<file path="src/rtl/dfd_cla_pkg.sv">
// rtl/dfd_cla_pkg.sv - shared CLA widths, action codes, EAP modes, FSM states and CSR layout
package dfd_cla_pkg;

    localparam int CLA_NUMBER_OF_EVENTS         = 16;
    localparam int CLA_EVENT_SEL_W              = 4;
    localparam int CLA_NODE_ID_MSB              = 1;
    localparam int CLA_MAX_SEL                  = 4;
    localparam int CLA_THRESH_W                 = 32;
    localparam int CLA_NUMBER_OF_ACTIONS        = 8;
    localparam int CLA_ACTION_W                 = 3;
    localparam int CLA_NUMBER_OF_CUSTOM_ACTIONS = 4;
    localparam int CLA_CUSTOM_ACTION_W          = 2;

    localparam logic [CLA_ACTION_W-1:0] ACTION_DEBUG_INTERRUPT = 3'd1;

    localparam logic [1:0] EAP_MODE_LEVEL  = 2'b00;
    localparam logic [1:0] EAP_MODE_EDGE   = 2'b01;
    localparam logic [1:0] EAP_MODE_COUNT  = 2'b10;
    localparam logic [1:0] EAP_MODE_CONSEC = 2'b11;

    typedef enum logic {
        EAP_IDLE  = 1'b0,
        EAP_ARMED = 1'b1
    } eap_state_e;

    // Sized for the largest selector count / counter; nodes use the low slices.
    typedef struct packed {
        logic [CLA_MAX_SEL-1:0][CLA_EVENT_SEL_W-1:0] EventType;
        logic [(2**CLA_MAX_SEL)-1:0]                 Lut;
        logic [1:0]                                  Mode;
        logic [CLA_THRESH_W-1:0]                     Threshold;
        logic [CLA_ACTION_W-1:0]                     Action0;
        logic [CLA_ACTION_W-1:0]                     Action1;
        logic [CLA_ACTION_W-1:0]                     Action2;
        logic [CLA_ACTION_W-1:0]                     Action3;
        logic [CLA_CUSTOM_ACTION_W-1:0]              CustomAction0;
        logic [CLA_CUSTOM_ACTION_W-1:0]              CustomAction1;
        logic                                        CustomAction0Enable;
        logic                                        CustomAction1Enable;
        logic [CLA_NODE_ID_MSB:0]                    DestNode;
    } NodeEapCtrCsr_s;

endpackage

</file>
<file path="src/rtl/dfd_cla_eap_occ_ctr.sv">
// rtl/dfd_cla_eap_occ_ctr.sv - saturating occurrence counter with threshold compare
module dfd_cla_eap_occ_ctr #(
    parameter int CNT_W = 16
) (
    input  logic             clock,
    input  logic             reset_n,
    input  logic             clr,
    input  logic             run,
    input  logic             consec,
    input  logic             match,
    input  logic [CNT_W-1:0] threshold,
    output logic [CNT_W-1:0] count,
    output logic             hit
);

    logic [CNT_W-1:0] count_q, count_d;
    logic [CNT_W:0]   count_inc;
    logic [CNT_W:0]   thr_eff;

    // One extra bit keeps the compare exact when the counter is all-ones.
    assign count_inc = {1'b0, count_q} + {{CNT_W{1'b0}}, 1'b1};
    assign thr_eff   = (threshold == '0) ? {{CNT_W{1'b0}}, 1'b1} : {1'b0, threshold};
    assign hit       = match && (count_inc >= thr_eff);
    assign count     = count_q;

    always_comb begin
        count_d = count_q;
        if (clr) begin
            count_d = '0;
        end else if (run) begin
            if (hit) begin
                count_d = '0;
            end else if (match) begin
                count_d = (&count_q) ? count_q : count_inc[CNT_W-1:0];
            end else if (consec) begin
                count_d = '0;
            end
        end
    end

    always_ff @(posedge clock or negedge reset_n) begin
        if (!reset_n) begin
            count_q <= '0;
        end else begin
            count_q <= count_d;
        end
    end

endmodule

</file>
<file path="src/rtl/dfd_cla_node_eap_ctr.sv">
// rtl/dfd_cla_node_eap_ctr.sv - per-node event/action point: event LUT, fire modes, sticky status
module dfd_cla_node_eap_ctr
    import dfd_cla_pkg::*;
#(
    parameter int MY_NODE_ID = 0,
    parameter int NUM_SEL    = 3,
    parameter int CNT_W      = 16
) (
    input  logic                                    clock,
    input  logic                                    reset_n,
    input  logic                                    enable_eap,
    input  logic [CLA_NUMBER_OF_EVENTS-1:0]         event_bus,
    input  NodeEapCtrCsr_s                          NodeEapCtrCsr,
    input  logic [CLA_NODE_ID_MSB:0]                current_node_id,
    input  logic                                    eap_status_w2c,
    output logic [CLA_NUMBER_OF_ACTIONS-1:0]        next_node_action_bus,
    output logic [CLA_NUMBER_OF_CUSTOM_ACTIONS-1:0] next_node_custom_action_bus,
    output logic                                    next_node_custom_action_bus_enable,
    output logic [CLA_NODE_ID_MSB:0]                next_destination_node_id,
    output logic                                    eap_fire,
    output logic                                    eap_status,
    output logic                                    reset_eap_status_w2c,
    output logic [CNT_W-1:0]                        eap_count
);

    localparam logic [CLA_NODE_ID_MSB:0] MY_ID = MY_NODE_ID[CLA_NODE_ID_MSB:0];

    eap_state_e       state_q, state_d;
    logic [NUM_SEL-1:0] sel_hit;
    logic             match, active, armed_live, leaving, mode_chg, cnt_hit, dbg_sel, w2c_rise;
    logic             match_q, match_d, irq_q, irq_d, status_q, status_d, w2c_q, w2c_d;
    logic [1:0]       mode_q, mode_d;
    logic             unused_csr;

    assign unused_csr = ^NodeEapCtrCsr;

    always_comb begin
        sel_hit = '0;
        for (int k = 0; k < NUM_SEL; k++) begin
            sel_hit[k] = event_bus[NodeEapCtrCsr.EventType[k]];
        end
    end

    assign match      = NodeEapCtrCsr.Lut[sel_hit];
    assign active     = enable_eap && (current_node_id == MY_ID);
    assign armed_live = (state_q == EAP_ARMED) && active;
    assign leaving    = (state_q == EAP_ARMED) && !active;
    assign mode_chg   = (state_q == EAP_ARMED) && (NodeEapCtrCsr.Mode != mode_q);
    assign w2c_rise   = eap_status_w2c && !w2c_q;
    assign dbg_sel    = (NodeEapCtrCsr.Action0 == ACTION_DEBUG_INTERRUPT) ||
                        (NodeEapCtrCsr.Action1 == ACTION_DEBUG_INTERRUPT) ||
                        (NodeEapCtrCsr.Action2 == ACTION_DEBUG_INTERRUPT) ||
                        (NodeEapCtrCsr.Action3 == ACTION_DEBUG_INTERRUPT);

    dfd_cla_eap_occ_ctr #(.CNT_W(CNT_W)) u_occ_ctr (
        .clock     (clock),
        .reset_n   (reset_n),
        .clr       (leaving || mode_chg),
        .run       (armed_live && NodeEapCtrCsr.Mode[1]),
        .consec    (NodeEapCtrCsr.Mode == EAP_MODE_CONSEC),
        .match     (match),
        .threshold (NodeEapCtrCsr.Threshold[CNT_W-1:0]),
        .count     (eap_count),
        .hit       (cnt_hit)
    );

    always_comb begin
        state_d  = active ? EAP_ARMED : EAP_IDLE;
        eap_fire = 1'b0;
        case (NodeEapCtrCsr.Mode)
            EAP_MODE_LEVEL: eap_fire = armed_live && match;
            EAP_MODE_EDGE:  eap_fire = armed_live && match && !match_q;
            default:        eap_fire = armed_live && cnt_hit;
        endcase
        // match_q only tracks while armed so the first armed match counts as an edge.
        match_d  = armed_live ? match : 1'b0;
        irq_d    = (eap_fire && dbg_sel) || (irq_q && !w2c_rise);
        status_d = eap_fire || (status_q && !w2c_rise);
        w2c_d    = eap_status_w2c;
        mode_d   = NodeEapCtrCsr.Mode;
    end

    always_comb begin
        next_node_action_bus = '0;
        for (int i = 0; i < CLA_NUMBER_OF_ACTIONS; i++) begin
            next_node_action_bus[i] = eap_fire &&
                ((NodeEapCtrCsr.Action0 == CLA_ACTION_W'(i)) ||
                 (NodeEapCtrCsr.Action1 == CLA_ACTION_W'(i)) ||
                 (NodeEapCtrCsr.Action2 == CLA_ACTION_W'(i)) ||
                 (NodeEapCtrCsr.Action3 == CLA_ACTION_W'(i)));
        end
        next_node_action_bus[ACTION_DEBUG_INTERRUPT] =
            next_node_action_bus[ACTION_DEBUG_INTERRUPT] || irq_q;
        next_node_custom_action_bus = '0;
        for (int i = 0; i < CLA_NUMBER_OF_CUSTOM_ACTIONS; i++) begin
            next_node_custom_action_bus[i] = eap_fire &&
                ((NodeEapCtrCsr.CustomAction0Enable &&
                  (NodeEapCtrCsr.CustomAction0 == CLA_CUSTOM_ACTION_W'(i))) ||
                 (NodeEapCtrCsr.CustomAction1Enable &&
                  (NodeEapCtrCsr.CustomAction1 == CLA_CUSTOM_ACTION_W'(i))));
        end
    end

    assign next_node_custom_action_bus_enable = NodeEapCtrCsr.CustomAction0Enable ||
                                                NodeEapCtrCsr.CustomAction1Enable;
    assign next_destination_node_id = eap_fire ? NodeEapCtrCsr.DestNode : MY_ID;
    assign eap_status               = status_q;
    assign reset_eap_status_w2c     = w2c_rise;

    always_ff @(posedge clock or negedge reset_n) begin
        if (!reset_n) begin
            state_q  <= EAP_IDLE;
            match_q  <= 1'b0;
            irq_q    <= 1'b0;
            status_q <= 1'b0;
            w2c_q    <= 1'b0;
            mode_q   <= EAP_MODE_LEVEL;
        end else begin
            state_q  <= state_d;
            match_q  <= match_d;
            irq_q    <= irq_d;
            status_q <= status_d;
            w2c_q    <= w2c_d;
            mode_q   <= mode_d;
        end
    end

endmodule

</file>
<file path="config.mk">
export PLATFORM = asap7
export DESIGN_NAME = dfd_cla_node_eap_ctr
export DESIGN_NICKNAME = d
export VERILOG_FILES = /design/src/rtl/dfd_cla_pkg.sv /design/src/rtl/dfd_cla_eap_occ_ctr.sv /design/src/rtl/dfd_cla_node_eap_ctr.sv
export SDC_FILE = /design/constraint.sdc
export NUM_CORES = 1
export LEC_CHECK = 0
export BUFFER_PORTS_ARGS = -buffer_cell BUFx2_ASAP7_75t_R
export CAP_MARGIN = 20
export CORE_MARGIN = 1
export CORE_UTILIZATION = 55
export CORNER = TC
export CTS_BUF_LIST = BUFx8_ASAP7_75t_R
export CTS_CLUSTER_SIZE = 12
export DETAILED_ROUTE_END_ITERATION = 8
export PLACE_DENSITY = 0.88
export SLEW_MARGIN = 10
export SYNTH_ARGS = -nofsm -noshare
export SYNTH_HDL_FRONTEND = slang
export SYNTH_SLANG_ARGS = --single-unit
</file>
<file path="constraint.sdc">
# times in ps, capacitances in fF
create_clock -name clock -period 1675 [get_ports clock]
set_input_delay 335 -clock clock [delete_from_list [all_inputs] [get_ports clock]]
set_output_delay 335 -clock clock [all_outputs]
set_load 2 [all_outputs]
</file>
<file path="asap7_excerpts/config.mk">
# Some lines of asap7/config.mk
# The design's config.mk overrides what is set with ?=.
export DONT_USE_CELLS          = *x1p*_ASAP7* *xp*_ASAP7*
export DONT_USE_CELLS          += SDF* ICG*
export MIN_ROUTING_LAYER       ?= M2
export MIN_CLK_ROUTING_LAYER   ?= M4
export MAX_ROUTING_LAYER       ?= M7
</file>
<file path="asap7_excerpts/tech.lef">
# Some lines of asap7/lef/asap7_tech_1x_201209.lef
LAYER M2
  TYPE ROUTING ;
  DIRECTION HORIZONTAL ;
  WIDTH 0.018 ;
  PITCH 0.045 0.036 ;
END M2
LAYER M3
  TYPE ROUTING ;
  DIRECTION VERTICAL ;
  PITCH 0.036 ;
  WIDTH 0.018 ;
END M3
LAYER M4
  TYPE ROUTING ;
  DIRECTION HORIZONTAL ;
  PITCH 0.048 ;
  WIDTH 0.024 ;
END M4
LAYER M5
  TYPE ROUTING ;
  DIRECTION VERTICAL ;
  PITCH 0.048 ;
  WIDTH 0.024 ;
END M5
LAYER M6
  TYPE ROUTING ;
  DIRECTION HORIZONTAL ;
  PITCH 0.064 ;
  WIDTH 0.032 ;
END M6
LAYER M7
  TYPE ROUTING ;
  DIRECTION VERTICAL ;
  PITCH 0.064 ;
  WIDTH 0.032 ;
  TYPE ROUTING ;
  DIRECTION VERTICAL ;
END M7
# Some lines of asap7/lef/asap7sc7p5t_28_R_1x_220121a.lef
SITE asap7sc7p5t
  CLASS CORE ;
  SIZE 0.054 BY 0.270 ;
END asap7sc7p5t
</file>
<file path="asap7_excerpts/setRC.tcl">
# Some lines of asap7/setRC.tcl
# kohm/um and fF/um, for estimates until the routed wires are extracted.
set_layer_rc -layer M2 -resistance 4.62311E-02 -capacitance 1.84542E-01
set_layer_rc -layer M3 -resistance 3.63251E-02 -capacitance 1.53955E-01
set_layer_rc -layer M4 -resistance 2.03083E-02 -capacitance 1.89434E-01
set_layer_rc -layer M5 -resistance 1.93005E-02 -capacitance 1.71593E-01
set_layer_rc -layer M6 -resistance 1.18619E-02 -capacitance 1.76146E-01
set_layer_rc -layer M7 -resistance 1.25311E-02 -capacitance 1.47030E-01
set_wire_rc -signal -resistance 3.23151E-02 -capacitance 1.73323E-01
set_wire_rc -clock -resistance 5.13971E-02 -capacitance 1.44549E-01
</file>
<file path="asap7_excerpts/cells.lib">
/* Excerpt of the cell library that the flow read, with its values unchanged. It holds, for a
   selection of cell families, the type with the most instances after synthesis (run 1). Some cells
   of the worst setup path after layout (run 1) are included. Some of that path's arcs have their
   delay table, with only the index points near the path's slews and loads. Where several tables fit
   an arc's edges, the slowest sets its delay; tables that set no delay on this path are left out.
   Units and nominal conditions, the same in each file, are given once. Other cells, attributes and
   tables are omitted. */
/* asap7/lib/NLDM/asap7sc7p5t_AO_RVT_TT_nldm_211120.lib.gz */
library (asap7sc7p5t_AO_RVT_TT_nldm_211120) {
  delay_model : table_lookup;
  capacitive_load_unit (1,ff);
  leakage_power_unit : "1pW";
  time_unit : "1ps";
  voltage_unit : "1V";
  input_threshold_pct_fall : 50;
  input_threshold_pct_rise : 50;
  nom_temperature : 25;
  nom_voltage : 0.7;
  output_threshold_pct_fall : 50;
  output_threshold_pct_rise : 50;
  slew_lower_threshold_pct_fall : 10;
  slew_lower_threshold_pct_rise : 10;
  slew_upper_threshold_pct_fall : 90;
  slew_upper_threshold_pct_rise : 90;
  operating_conditions (PVT_0P7V_25C) {
    process : 1;
    temperature : 25;
    voltage : 0.7;
  }
  lu_table_template (delay_template_7x7_x1) {
    variable_1 : input_net_transition;
    variable_2 : total_output_net_capacitance;
  }
  cell (AO221x1_ASAP7_75t_R) {
    area : 0.1458;
    pin (Y) {
      direction : output;
      function : "(A1 * A2) + (B1 * B2) + (C)";
      timing () {
        related_pin : "A2";
        timing_sense : positive_unate;
        timing_type : combinational;
        when : "(A1 * B1 * !B2 * !C)";
        cell_fall (delay_template_7x7_x1) {
          index_1 ("10, 20");
          index_2 ("2.88, 5.76, 11.52");
          values ( \
            "40.2662, 50.5874, 69.7405", \
            "42.5101, 52.8192, 71.9826" \
          );
        }
      }
    }
    pin (A1) {
      direction : input;
      capacitance : 0.47191;
      rise_capacitance : 0.464921;
      fall_capacitance : 0.47191;
    }
    pin (A2) {
      direction : input;
      capacitance : 0.437606;
      rise_capacitance : 0.435392;
      fall_capacitance : 0.437606;
    }
    pin (B1) {
      direction : input;
      capacitance : 0.517836;
      rise_capacitance : 0.517645;
      fall_capacitance : 0.517836;
    }
    pin (B2) {
      direction : input;
      capacitance : 0.484954;
      rise_capacitance : 0.484954;
      fall_capacitance : 0.479405;
    }
    pin (C) {
      direction : input;
      capacitance : 0.481658;
      rise_capacitance : 0.475252;
      fall_capacitance : 0.481658;
    }
  }
  cell (AOI21x1_ASAP7_75t_R) {
    area : 0.11664;
    pin (Y) {
      direction : output;
      function : "(!A1 * !B) + (!A2 * !B)";
      timing () {
        related_pin : "B";
        timing_sense : negative_unate;
        timing_type : combinational;
        when : "(A1 * !A2)";
        cell_rise (delay_template_7x7_x1) {
          index_1 ("10, 20, 40");
          index_2 ("5.76, 11.52, 23.04");
          values ( \
            "31.6265, 53.9589, 98.4339", \
            "34.8207, 57.2122, 101.641", \
            "41.5055, 63.7484, 108.211" \
          );
        }
      }
    }
    pin (A1) {
      direction : input;
      capacitance : 1.11252;
      rise_capacitance : 1.09883;
      fall_capacitance : 1.11252;
    }
    pin (A2) {
      direction : input;
      capacitance : 0.963289;
      rise_capacitance : 0.963289;
      fall_capacitance : 0.962465;
    }
    pin (B) {
      direction : input;
      capacitance : 1.13437;
      rise_capacitance : 1.13437;
      fall_capacitance : 1.1324;
    }
  }
}
/* asap7/lib/NLDM/asap7sc7p5t_INVBUF_RVT_TT_nldm_220122.lib.gz */
library (asap7sc7p5t_INVBUF_RVT_TT_nldm_211120) {
  lu_table_template (delay_template_7x7_x1) {
    variable_1 : input_net_transition;
    variable_2 : total_output_net_capacitance;
  }
  cell (BUFx2_ASAP7_75t_R) {
    area : 0.0729;
    pin (Y) {
      direction : output;
      function : "A";
      timing () {
        related_pin : "A";
        timing_sense : positive_unate;
        timing_type : combinational;
        cell_rise (delay_template_7x7_x1) {
          index_1 ("5, 10, 20");
          index_2 ("1.44, 2.88, 5.76, 11.52, 23.04, 46.08");
          values ( \
            "17.1391, 20.4947, 26.5415, 38.1179, 60.9729, 106.576", \
            "18.9382, 22.2233, 28.3809, 39.8884, 62.7182, 108.327", \
            "22.2077, 25.515, 31.5351, 43.0399, 65.9169, 111.526" \
          );
        }
      }
    }
    pin (A) {
      direction : input;
      capacitance : 0.534279;
      rise_capacitance : 0.534279;
      fall_capacitance : 0.53423;
    }
  }
  cell (INVx1_ASAP7_75t_R) {
    area : 0.04374;
    leakage_power () {
      value : 51.1588;
    }
    pin (Y) {
      direction : output;
      function : "!A";
    }
    pin (A) {
      direction : input;
      capacitance : 0.619928;
      rise_capacitance : 0.619928;
      fall_capacitance : 0.619647;
    }
  }
}
/* asap7/lib/NLDM/asap7sc7p5t_OA_RVT_TT_nldm_211120.lib.gz */
library (asap7sc7p5t_OA_RVT_TT_nldm_211120) {
  lu_table_template (delay_template_7x7_x1) {
    variable_1 : input_net_transition;
    variable_2 : total_output_net_capacitance;
  }
  cell (OA211x2_ASAP7_75t_R) {
    area : 0.11664;
    leakage_power () {
      value : 158.446;
    }
    pin (Y) {
      direction : output;
      function : "(A1 * B * C) + (A2 * B * C)";
      timing () {
        related_pin : "C";
        timing_sense : positive_unate;
        timing_type : combinational;
        when : "(A1 * A2 * B)";
        cell_fall (delay_template_7x7_x1) {
          index_1 ("10, 20");
          index_2 ("1.44, 2.88");
          values ( \
            "38.6479, 42.7264", \
            "42.104, 46.1781" \
          );
        }
      }
    }
    pin (A1) {
      direction : input;
      capacitance : 0.488092;
      rise_capacitance : 0.483123;
      fall_capacitance : 0.488092;
    }
    pin (A2) {
      direction : input;
      capacitance : 0.516908;
      rise_capacitance : 0.516651;
      fall_capacitance : 0.516908;
    }
    pin (B) {
      direction : input;
      capacitance : 0.393812;
      rise_capacitance : 0.393812;
      fall_capacitance : 0.387549;
    }
    pin (C) {
      direction : input;
      capacitance : 0.404454;
      rise_capacitance : 0.404454;
      fall_capacitance : 0.395856;
    }
  }
}
/* asap7/lib/NLDM/asap7sc7p5t_SIMPLE_RVT_TT_nldm_211120.lib.gz */
library (asap7sc7p5t_SIMPLE_RVT_TT_nldm_211120) {
  lu_table_template (delay_template_7x7_x1) {
    variable_1 : input_net_transition;
    variable_2 : total_output_net_capacitance;
  }
  cell (NAND2x1_ASAP7_75t_R) {
    area : 0.08748;
    leakage_power () {
      value : 91.2355;
    }
    pin (Y) {
      direction : output;
      function : "(!A) + (!B)";
      timing () {
        related_pin : "B";
        timing_sense : negative_unate;
        timing_type : combinational;
        cell_fall (delay_template_7x7_x1) {
          index_1 ("20, 40, 80");
          index_2 ("0.72, 1.44");
          values ( \
            "10.2158, 13.1088", \
            "12.9037, 16.8992", \
            "15.9811, 21.3879" \
          );
        }
      }
    }
    pin (A) {
      direction : input;
      capacitance : 0.990183;
      rise_capacitance : 0.990183;
      fall_capacitance : 0.953971;
    }
    pin (B) {
      direction : input;
      capacitance : 0.990331;
      rise_capacitance : 0.988843;
      fall_capacitance : 0.990331;
    }
  }
}
</file>
=== Use of the excerpt's cells after synthesis (run 1) ===
{| class="wikitable"
|+ Instances and area
! library cell !! count !! area (sq um)
|-
| INVx1 || 71 || 3.106
|-
| NAND2x1 || 43 || 3.762
|-
| OA211x2 || 25 || 2.916
|-
| BUFx2 || 13 || 0.948
|-
| AO221x1 || 8 || 1.166
|-
| AOI21x1 || 6 || 0.700
|-
| other types (32) || 247 || 33.636
|-
| total || 413 || 46.233
|}

=== Slew, load and delay along the final worst setup path (run 1) ===
Extracted parasitics: loads include the wires, and delays are computed at the effective capacitance, not at the whole load.

* Kind: input to output
* Arrival at the input port: 335.0 ps

{| class="wikitable"
|+ Arc by arc
! library cell !! pins !! edges !! input wire delay (ps) !! input transition (ps) !! load (fF) !! arc delay (ps) !! output arrival (ps)
|-
| BUFx2 || A -> Y || rise -> rise || 0.0 || 0.1 || 13.57 || 39.6 || 374.6
|-
| NAND2x1 || B -> Y || rise -> fall || 0.8 || 66.6 || 0.49 || 13.4 || 388.8
|-
| OA211x2 || C -> Y || fall -> fall || 0.0 || 16.6 || 0.63 || 38.6 || 427.5
|-
| AO21x1 || B -> Y || fall -> fall || 0.0 || 12.7 || 4.26 || 35.4 || 462.9
|-
| OA33x2 || A1 -> Y || fall -> fall || 0.6 || 34.6 || 0.67 || 44.7 || 508.1
|-
| OA31x2 || B1 -> Y || fall -> fall || 0.1 || 14.0 || 1.32 || 29.3 || 537.5
|-
| AO221x1 || A2 -> Y || fall -> fall || 0.2 || 12.9 || 3.19 || 41.8 || 579.4
|-
| AO221x1 || A1 -> Y || fall -> fall || 0.2 || 29.4 || 2.55 || 41.7 || 621.4
|-
| AOI21x1 || B -> Y || fall -> rise || 0.4 || 25.1 || 11.65 || 58.1 || 679.9
|-
| OA21x2 || B -> Y || rise -> rise || 2.8 || 112.6 || 0.67 || 36.8 || 719.5
|-
| BUFx2 || A -> Y || rise -> rise || 0.1 || 11.1 || 2.26 || 21.1 || 740.6
|}

* Arrival time: 740.9 ps
* Data required time: 1340.0 ps
* Path slack: 599.1 ps

==> impl_results.md, run 1 <==
- Detail Route Antenna Nets: 0
- Sequential element share of the synthesized area: 18.9%
- Slew HR: 64.8%
- Net count, final: 642
- Delay-heaviest family, CP: compound AO/OA/AOI/OAI gates
- Post-route setup TNS: 0 ps
- Share of the synthesized area in the top cell type: 18.9%
- Area of the multi-input gates: 32.7 µm²
- # diodes: 0
- Worst path depth: 11
- First-pass GRT wire length: 1700 µm
- Post-CTS resize count: 0
- Final hold vios: 0
- Max stage delay on crit path: 58 ps
- Worst skew pair latency: 45 ps
- Initial Utilization: 56.9%
- Via density: 7.21
- Startpoint Class: input pin
- Core box area: 81.3 µm²
- Reg area: 8.72 µm²
- Chip height: 11.2 µm
- PortBufs: 113
- Status: finished, final reports clean
- Clk sinks: 23
- Syn Std Cell Area: 46.2 µm²
- Crit end category: output port
- Worst-case clock buffer depth: 2
- Worst Path Buf+Inv: 2
- Setup CP Type: in2out
- Fin Hold WS: 69.6 ps
- # IOs: 142
- Die width: 11.2 µm
- PwrDens: 697 nW/µm²
- Global-route usage over all layers: 10.1%
- Hpwl dp: 886 µm
- Final worst path period need: 1076 ps
- DIE AREA: 125 µm²
- # DRC: 0
- CTS tree: built
- WHS Path Cells: 2
- CP required: 1340 ps
- Total gr overflow: 0
- Hold Crit Class: reg2reg
- Critical path, cell by cell: BUFx2 > NAND2x1 > OA211x2 > AO21x1 > OA33x2 > OA31x2 > AO221x1 > AO221x1 > AOI21x1 > OA21x2 > BUFx2
- Commonest non-fill, non-tap cells in the layout: 113 x BUFx2, 71 x INVx1, 43 x NAND2x1
- F_max: 929 MHz
- First drt pass iteration count: 4
- Yosys reg bits: 23
- YS warnings: 1
- Total wire length: 1060 µm
- Synth area leader: DFFASRHQNx1
- Leak pwr: 46.2 nW
- Filler cells: 467
- Top cells by area, synth: DFFASRHQNx1 19%, NAND2x1 8.1%, INVx1 6.7%, OA211x2 6.3%, AND2x2 4.7%
- Worst slew pin tran: 113 ps
- Worst EP arrival: 741 ps
- Hold_buf cts: 0
- Final setup fails: 0
- Total setup buffers inserted after CTS: 0
- Clock Skew: 2.11 ps
- Syn avg cell area: 0.112 µm²
- DR vias: 4318
- Worst-path clk slew: 16 ps
- Routed len/inst: 1.77 µm
- Worst r2r path cells: 9
- Routability cong.: 0.577
- Crit Path Max Fanout: 16
- Share of layout cells above drive strength 1: 45.6%
- Clock Tree Root: BUFx8
- Most common cell after layout, fill and taps aside: BUFx2
- Tcrit/Tclk final: 64.2%
- Cell row count: 33
- H-tree levels: 1
- Max-cap violations: 0
- Num CTS Buffers: 3
- Distinct cells, synth: 38
- 1st-iter DRT viols: 128
- Area grow syn2layout: 21.6%
- Largest net degree at the start of global routing: 24
- RSZ-0062 raised after global routing: false
- Max VDD drop: 0.387 mV
- Number of global-route vias before repair: 3966
- Post-Synthesis Cells: 413
- Crit-path slowest cell: AOI21x1
- Slew Viols, Final: 0
==> worst register-to-register path: cells and delay by family, from the launching register on <==
kind | cells | stage delay [ps]
simple gates | 6 | 309
flops | 1 | 96
compound gates | 3 | 144
==> area by class of cell <==
cell class	instances	share of cell area [%]
Inverter	71	5.52
Clock buffer	3	0.933
Clock inverter	1	0.104
Timing Repair Buffer	113	14.6
Tap cell	66	3.42
Tie cell	23	1.79
Multi-Input combinational cell	299	58.1
Sequential cell	23	15.5
==> power breakdown <==
part           internal, mW  switching (mW)  leakage, nW
clock network       0.00627         0.00504        0.767
logic               0.00900         0.00908         42.0
registers           0.00958        0.000202         3.35
total                0.0248          0.0143         46.2
==> sequential cells by signal, indices dropped and copies added (netlist names) <==
name / flops
u_occ_ctr.count: 16
match_q: 1
eap_status: 1
w2c_q: 1
state_q: 1
mode_q: 2
irq_q: 1
==> per-stage QoR <==
stage	power [mW]	setup slack, ps	cells	util [%]	cell area [µm²]
6_report	0.0392	599	599	69.2	56.2
3_3_place_gp	0.0277	605	595	68.4	55.7
2_1_floorplan	0.0218	642	435	-	47.2
5_1_grt	0.0406	586	599	69.2	56.2
3_5_place_dp	0.0280	600	595	68.4	55.7
4_1_cts	0.0393	600	599	69.2	56.2
==> cells in the mapped netlist, drive strengths merged <==
| library cell | count |
|---|---|
| OA33 | 10 |
| AOI211 | 1 |
| AO33 | 5 |
| XOR2 | 3 |
| AO31 | 1 |
| AO221 | 8 |
| OR4 | 10 |
| NOR3 | 5 |
| OR3 | 14 |
| XNOR2 | 11 |
| MAJ | 4 |
| AND4 | 1 |
| BUF | 19 |
| OA31 | 4 |
| OA221 | 1 |
| OR2 | 7 |
| AND5 | 1 |
| AOI21 | 6 |
| AO21 | 25 |
| NAND2 | 43 |
| OR5 | 5 |
| DFFASRHQN | 23 |
| INV | 71 |
| OAI22 | 1 |
| OA211 | 25 |
| OA22 | 2 |
| TIEHI | 1 |
| AO22 | 5 |
| AO32 | 17 |
| OA21 | 20 |
| AND3 | 18 |
| AND2 | 28 |
| NOR2 | 17 |
| OAI21 | 1 |
==> metal layers <==
layer	wire, µm	vias up	share of wire [%]	GRT usage, %
M1	-	1713	-	-
M2	352	2250	33	21.7
M3	520	300	49	20.8
M4	135	55	13	3.60
M5	54	0	5.1	2.90
M6	0	0	0	0
M7	0	-	0	0
==> worst paths after layout <==
path | start | end | slack (ps)
max in group asynchronous | reset_n | match_q | 1348
worst max-delay path | NodeEapCtrCsr[70] | next_node_action_bus[2] | 599
worst max register to register | u_occ_ctr.count[0] | irq_q | 1109
worst min-delay path | irq_q | irq_q | 70
min in group asynchronous | reset_n | u_occ_ctr.count[1] | 301
worst min register to register | irq_q | irq_q | 70
==> logic make-up after synthesis <==
| family | after synthesis | share of synthesized area, % |
|---|---|---|
| flops | 23 | 18.9 |
| fa+ha+maj | 4 | 1.14 |
| other cells | 1 | 0.0946 |
| compound gates | 132 | 34.6 |
| simple gates | 149 | 30.1 |
| xor+xnor | 14 | 4.86 |
| buf+inv | 90 | 10.4 |
Note: power is estimated with default switching activity, not from simulation.
==> run 2, diff against run 1 <==
- CORE_UTILIZATION: 55 -> 52
- PLACE_DENSITY: 0.88 -> 0.84
- clock period: 1675 -> 1100 ps (I/O delays scaled with it)
==> run 2 against run 1 <==
Against the previous run: register-to-register slack got worse by 580 ps; flip-flop and latch count unchanged; final cell count increased by 0.33%; combinational power increased by 52%; clock power increased by 58%; sequential power increased by 52%; total power increased by 54%; via count increased by 1.8%; die area increased by 4.7%; critical endpoint is now next_node_action_bus[6]; largest power group unchanged.
==> impl_results.md, run 2 (synthesized netlist as in run 1, its figures left out) <==
- Clock Tree Root: BUFx8
- PwrDens: 1070 nW/µm²
- Final Worst Setup Slack: 256 ps
- Area grow syn2layout: 21.8%
- Final setup fails: 0
- Chip height: 11.4 µm
- Placed instance area: 55.7 µm²
- Worst-case clock buffer depth: 2
- WHS Path Cells: 2
- Share of layout cells above drive strength 1: 45.6%
- Leak pwr: 46.2 nW
- DIE AREA: 131 µm²
- Pwr Total: 0.0602 mW
- Clk sinks: 23
- First drt pass iteration count: 4
- Post-route setup TNS: 0 ps
- Tcrit/Tclk final: 76.7%
- Total wire length: 1070 µm
- DR vias: 4396
- Final hold vios: 0
- Worst Path Buf+Inv: 2
- Initial Utilization: 53.6%
- RSZ-0062 raised after global routing: false
- Final worst path period need: 844 ps
- Die width: 11.4 µm
- Max VDD drop: 0.545 mV
- Worst r2r dst: irq_q
- Hold_buf cts: 0
- Worst Hold End: irq_q
- Hold Crit Class: reg2reg
- Setup CP Type: in2out
- Post-layout util: 65.3%
- Crit-path slowest cell: AOI21x1
- CTS tree: built
- Commonest non-fill, non-tap cells in the layout: 113 x BUFx2, 71 x INVx1, 43 x NAND2x1
- Layout Cells excl Fill: 601
- Num CTS Buffers: 3
- Status: finished, final reports clean
- Crit end category: output port
- Slew Viols, Final: 0
- Worst slew pin tran: 114 ps
- Most common cell after layout, fill and taps aside: BUFx2
- DP Cell Count: 597
- Core box area: 86.3 µm²
- Routability cong.: 0.573
- Fin Hold WS: 69.8 ps
- Routed len/inst: 1.78 µm
- Worst r2r path cells: 9
- Number of global-route vias before repair: 3986
- Max FFs per register: 16
- # IOs: 142
- Final non-filler cell area: 56.3 µm²
- Worst skew pair latency: 46 ps
- Max stage delay on crit path: 59 ps
- Crit Path Max Fanout: 16
- Worst EP arrival: 624 ps
- Hpwl dp: 875 µm
- Largest net degree at the start of global routing: 24
- F_max: 1180 MHz
- # DRC: 0
- CP required: 880 ps
- Clock Skew: 2.08 ps
- DP Worst Slack: 256 ps
- PortBufs: 113
- Post-CTS resize count: 0
- Max-cap violations: 0
- Global-route usage over all layers: 9.70%
- Slew HR: 64.4%
- Reg2reg start: u_occ_ctr.count[0]
- Worst-path clk slew: 17 ps
- 1st-iter DRT viols: 135
- Hold Startpoint: irq_q
- Cell row count: 34
- Detail Route Antenna Nets: 0
- H-tree levels: 1
- # diodes: 0
- Startpoint Class: input pin
- R2R setup slack: 530 ps
- Total gr overflow: 0
- Delay-heaviest family, CP: compound AO/OA/AOI/OAI gates
- Net count, final: 642
- Via density: 7.31
- Total setup buffers inserted after CTS: 0
- Critical path, cell by cell: BUFx2 > NAND2x1 > OA211x2 > AO21x1 > OA33x2 > OA31x2 > AO221x1 > AO221x1 > AOI21x1 > OA21x2 > BUFx2
- First-pass GRT wire length: 1770 µm
==> run 2: worst max-delay path by stage <==
stage                        from                      end  depth (start not counted)
3_3_place_gp    NodeEapCtrCsr[70]  next_node_action_bus[5]                         11
3_5_place_dp    NodeEapCtrCsr[70]  next_node_action_bus[6]                         11
5_1_grt        u_occ_ctr.count[0]  next_node_action_bus[5]                         10
2_1_floorplan   NodeEapCtrCsr[70]  next_node_action_bus[2]                         11
6_report        NodeEapCtrCsr[70]  next_node_action_bus[6]                         11
4_1_cts         NodeEapCtrCsr[70]  next_node_action_bus[6]                         11
==> run 2: power breakdown <==
part           total [mW]  switching, mW  internal [mW]
clock network      0.0178        0.00827        0.00956
logic              0.0275         0.0138         0.0137
registers          0.0149       0.000300         0.0146
total              0.0602         0.0224         0.0378
==> run 2: area by class of cell <==
type,instances,area (µm²)
clock buffer,3,0.525
clock inverter,1,0.0583
fill,496,30.0
inverter,71,3.11
multi-input combinational,299,32.7
sequential,23,8.72
tap,68,1.98
tie,23,1.01
timing repair buffer,113,8.24
==> run 2: metal layers <==
metal	share of wire [%]	GRT usage (%)	up-vias	wire length [µm]
M2	37	23.0	2284	391
M1	-	-	1713	-
M3	47	19.0	337	505
M7	0	0	-	0
M4	11	2.71	62	123
M5	4.6	2.52	0	49
M6	0	0	0	0
==> run 2: worst register-to-register path: stages (launching register included) <==
cell	delay (ps)
DFFASRHQNx1	96
OR3x1	70
OR3x1	66
OR4x1	59
AND3x1	25
OR5x1	49
OR5x1	43
OA31x2	43
AOI21x1	64
AO22x1	39
==> run 3, diff against run 2 <==
- ABC_AREA: not set -> 1
- CORE_UTILIZATION: 52 -> 49
- PLACE_DENSITY: 0.84 -> 0.8
- clock period: 1100 -> 680 ps (I/O delays scaled with it)
==> run 3 against run 2 <==
Against the previous run: design area rose by 22%; non-clock buffer count rose by 1; combinational power rose by 140%; routed wire length rose by 8.0%; flip-flop and latch count did not move; synthesized cell count rose by 31%; synthesized area rose by 26%; clock skew fell by 0.19 ps; via count rose by 6.8%; count of clock-buffer cells in the layout did not move; critical path type unchanged; largest cell class unchanged; highest routed layer unchanged.
==> impl_results.md, run 3 <==
- Max FFs per register: 16
- Crit end category: output port
- Async set-or-reset flop fraction in the synthesized netlist: 100%
- Commonest non-fill, non-tap cells in the layout: 113 x BUFx2, 101 x INVx1, 70 x NOR2x1, 70 x NAND2x1, 57 x OAI21x1
- Clock Skew: 1.89 ps
- Worst r2r path cells: 13
- Routed len/inst: 1.55 µm
- Most used DFF post-synth: DFFASRHQNx1
- Distinct cells, synth: 36
- Hold Crit Class: reg2reg
- CP required: 544 ps
- Layout Cells excl Fill: 747
- Most frequent cell after synthesis: INVx1
- Final setup fails: 0
- Worst r2r dst: u_occ_ctr.count[14]
- Num CTS Buffers: 3
- DR vias: 4694
- Total wire length: 1160 µm
- Via density: 6.28
- Pwr Total: 0.120 mW
- Initial Utilization: 49.7%
- Detail Route Antenna Nets: 0
- Worst slew pin tran: 209 ps
- 1st-iter DRT viols: 78
- Sequential element share of the synthesized area: 15.0%
- RSZ-0062 raised after global routing: false
- Crit Path Max Fanout: 11
- Setup CP Type: in2out
- Share of the synthesized area in the top cell type: 15.0%
- Max-cap violations: 0
- Total gr overflow: 0
- Leak pwr: 53.0 nW
- # IOs: 142
- H-tree levels: 1
- Number of global-route vias before repair: 4644
- Hpwl dp: 1040 µm
- Share of layout cells above drive strength 1: 29.2%
- Cell row count: 40
- Routability cong.: 0.529
- F_max: 1540 MHz
- DP Cell Count: 743
- Fin Hold WS: 76.8 ps
- Status: finished, final reports clean
- Clk sinks: 23
- Total setup buffers inserted after CTS: 0
- Die width: 12.9 µm
- Max VDD drop: 0.820 mV
- Startpoint Class: input pin
- Syn avg cell area: 0.107 µm²
- Worst-case clock buffer depth: 2
- Worst EP arrival: 513 ps
- Syn Std Cell Area: 58.2 µm²
- Critical path launch point: NodeEapCtrCsr[70]
- Reg2reg start: u_occ_ctr.count[0]
- # diodes: 0
- Most common cell after layout, fill and taps aside: BUFx2
- DIE AREA: 166 µm²
- Largest net degree at the start of global routing: 33
- DP Worst Slack: 31.7 ps
- CTS tree: built
- PortBufs: 113
- Post-Synthesis Cells: 542
- Worst skew pair latency: 45 ps
- First drt pass iteration count: 3
- First-pass GRT wire length: 1970 µm
- Slew HR: 34.8%
- Tcrit/Tclk final: 95.5%
- Worst-path clk slew: 16 ps
- Synth area leader: DFFASRHQNx1
- Worst setup endpoint: next_node_action_bus[7]
- R2R setup slack: 225 ps
- Chip height: 12.9 µm
- YS warnings: 1
- # DRC: 0
- Yosys reg bits: 23
- Most frequent cells after synthesis: 101 x INVx1, 70 x NAND2x1, 70 x NOR2x1, 57 x OAI21x1, 42 x AOI21x1
- Final worst path period need: 649 ps
- Top cells by area, synth: DFFASRHQNx1 15%, OAI21x1 11%, NAND2x1 11%, NOR2x1 11%, AOI21x1 8.4%
- Clock Tree Root: BUFx8
- Global-route usage over all layers: 8.61%
- Final Worst Setup Slack: 30.7 ps
- Final hold vios: 0
- Hold Startpoint: irq_q
- PwrDens: 1750 nW/µm²
- Core box area: 117 µm²
- Slew Viols, Final: 0
- Area grow syn2layout: 17.7%
- Post-route setup TNS: 0 ps
- Net count, final: 776
run 3: changes by cell type in the layout (fill, tap and decap cells not counted), moves of 11 or more:
cell     before  now
INVx1        71  101
AND2x2       25   13
AO32x1       17    6
XOR2x2        3   15
NAND2x1      43   70
NAND3x1       0   21
NOR2x1       17   70
AOI21x1       6   42
OA211x2      25    0
OAI21x1       1   57
run 3: kinds of logic (layout without fill, tap and decap cells):
family | Yosys count | count (layout) | synth area share [%]
AND/OR/NAND/NOR | 226 | 226 | 38.9
AO/OA/AOI/OAI | 149 | 149 | 29.0
other | 1 | 23 | 0.0751
XOR/XNOR | 18 | 18 | 4.98
flip-flops | 23 | 23 | 15.0
buffers and inverters | 123 | 226 | 11.6
adder cells (fa/ha/maj) | 2 | 2 | 0.451
run 3: cell type report:
| type | instances | area, µm² |
|---|---|---|
| Fill cell | 676 | 48.7 |
| Sequential cell | 23 | 8.72 |
| Inverter | 108 | 4.86 |
| Timing Repair Buffer | 114 | 8.33 |
| Clock buffer | 3 | 0.525 |
| Clock inverter | 1 | 0.0437 |
| Multi-Input combinational cell | 395 | 42.7 |
| Tie cell | 23 | 1.01 |
| Tap cell | 80 | 2.33 |
run 3: timing repair:
action                                  in CTS  in global routing
resized for setup                            0                  1
hold buffers                                 0                  0
endpoints found under the setup margin       0                  1
run 3: per-layer routing:
metal	routed length, µm	global-route usage (%)	vias up
M4	119	2.50	53
M6	0	0	0
M7	0	0	-
M1	-	-	1960
M5	39	2.01	0
M2	382	17.7	2434
M3	615	19.3	247
run 3: stage by stage:
step / cell area (µm²) / utilization (%)
final: 68.5 / 58.4
after global routing: 68.5 / 58.4
after CTS: 68.5 / 58.4
after detailed placement: 67.9 / 57.9
after global placement: 67.9 / 57.9
after floorplan: 59.2 / -
run 3: worst max-delay path, cell delays in order:
cell and delay (ps):
BUFx2 17, BUFx3 31, NAND2x1 19, AOI21x1 15, OAI21x1 21, NOR2x2 22
INVx1 29, AOI21x1 17, OAI21x1 18, AOI21x1 21, OAI21x1 23, NOR2x1 41
INVx1 54, AOI21x1 20, BUFx2 26
run 3: where the power goes:
group / internal [mW] / switching (mW) / total [mW]
Clock: 0.0153 / 0.0119 / 0.0273
Combinational: 0.0265 / 0.0388 / 0.0654
Sequential: 0.0254 / 0.00209 / 0.0275
Total: 0.0672 / 0.0528 / 0.120
run 3: worst min path at each step:
stage / end / depth (start not counted)
floorplan: irq_q / 3
global placement: irq_q / 3
detailed placement: irq_q / 3
CTS: irq_q / 3
global route: irq_q / 3
finish: irq_q / 3
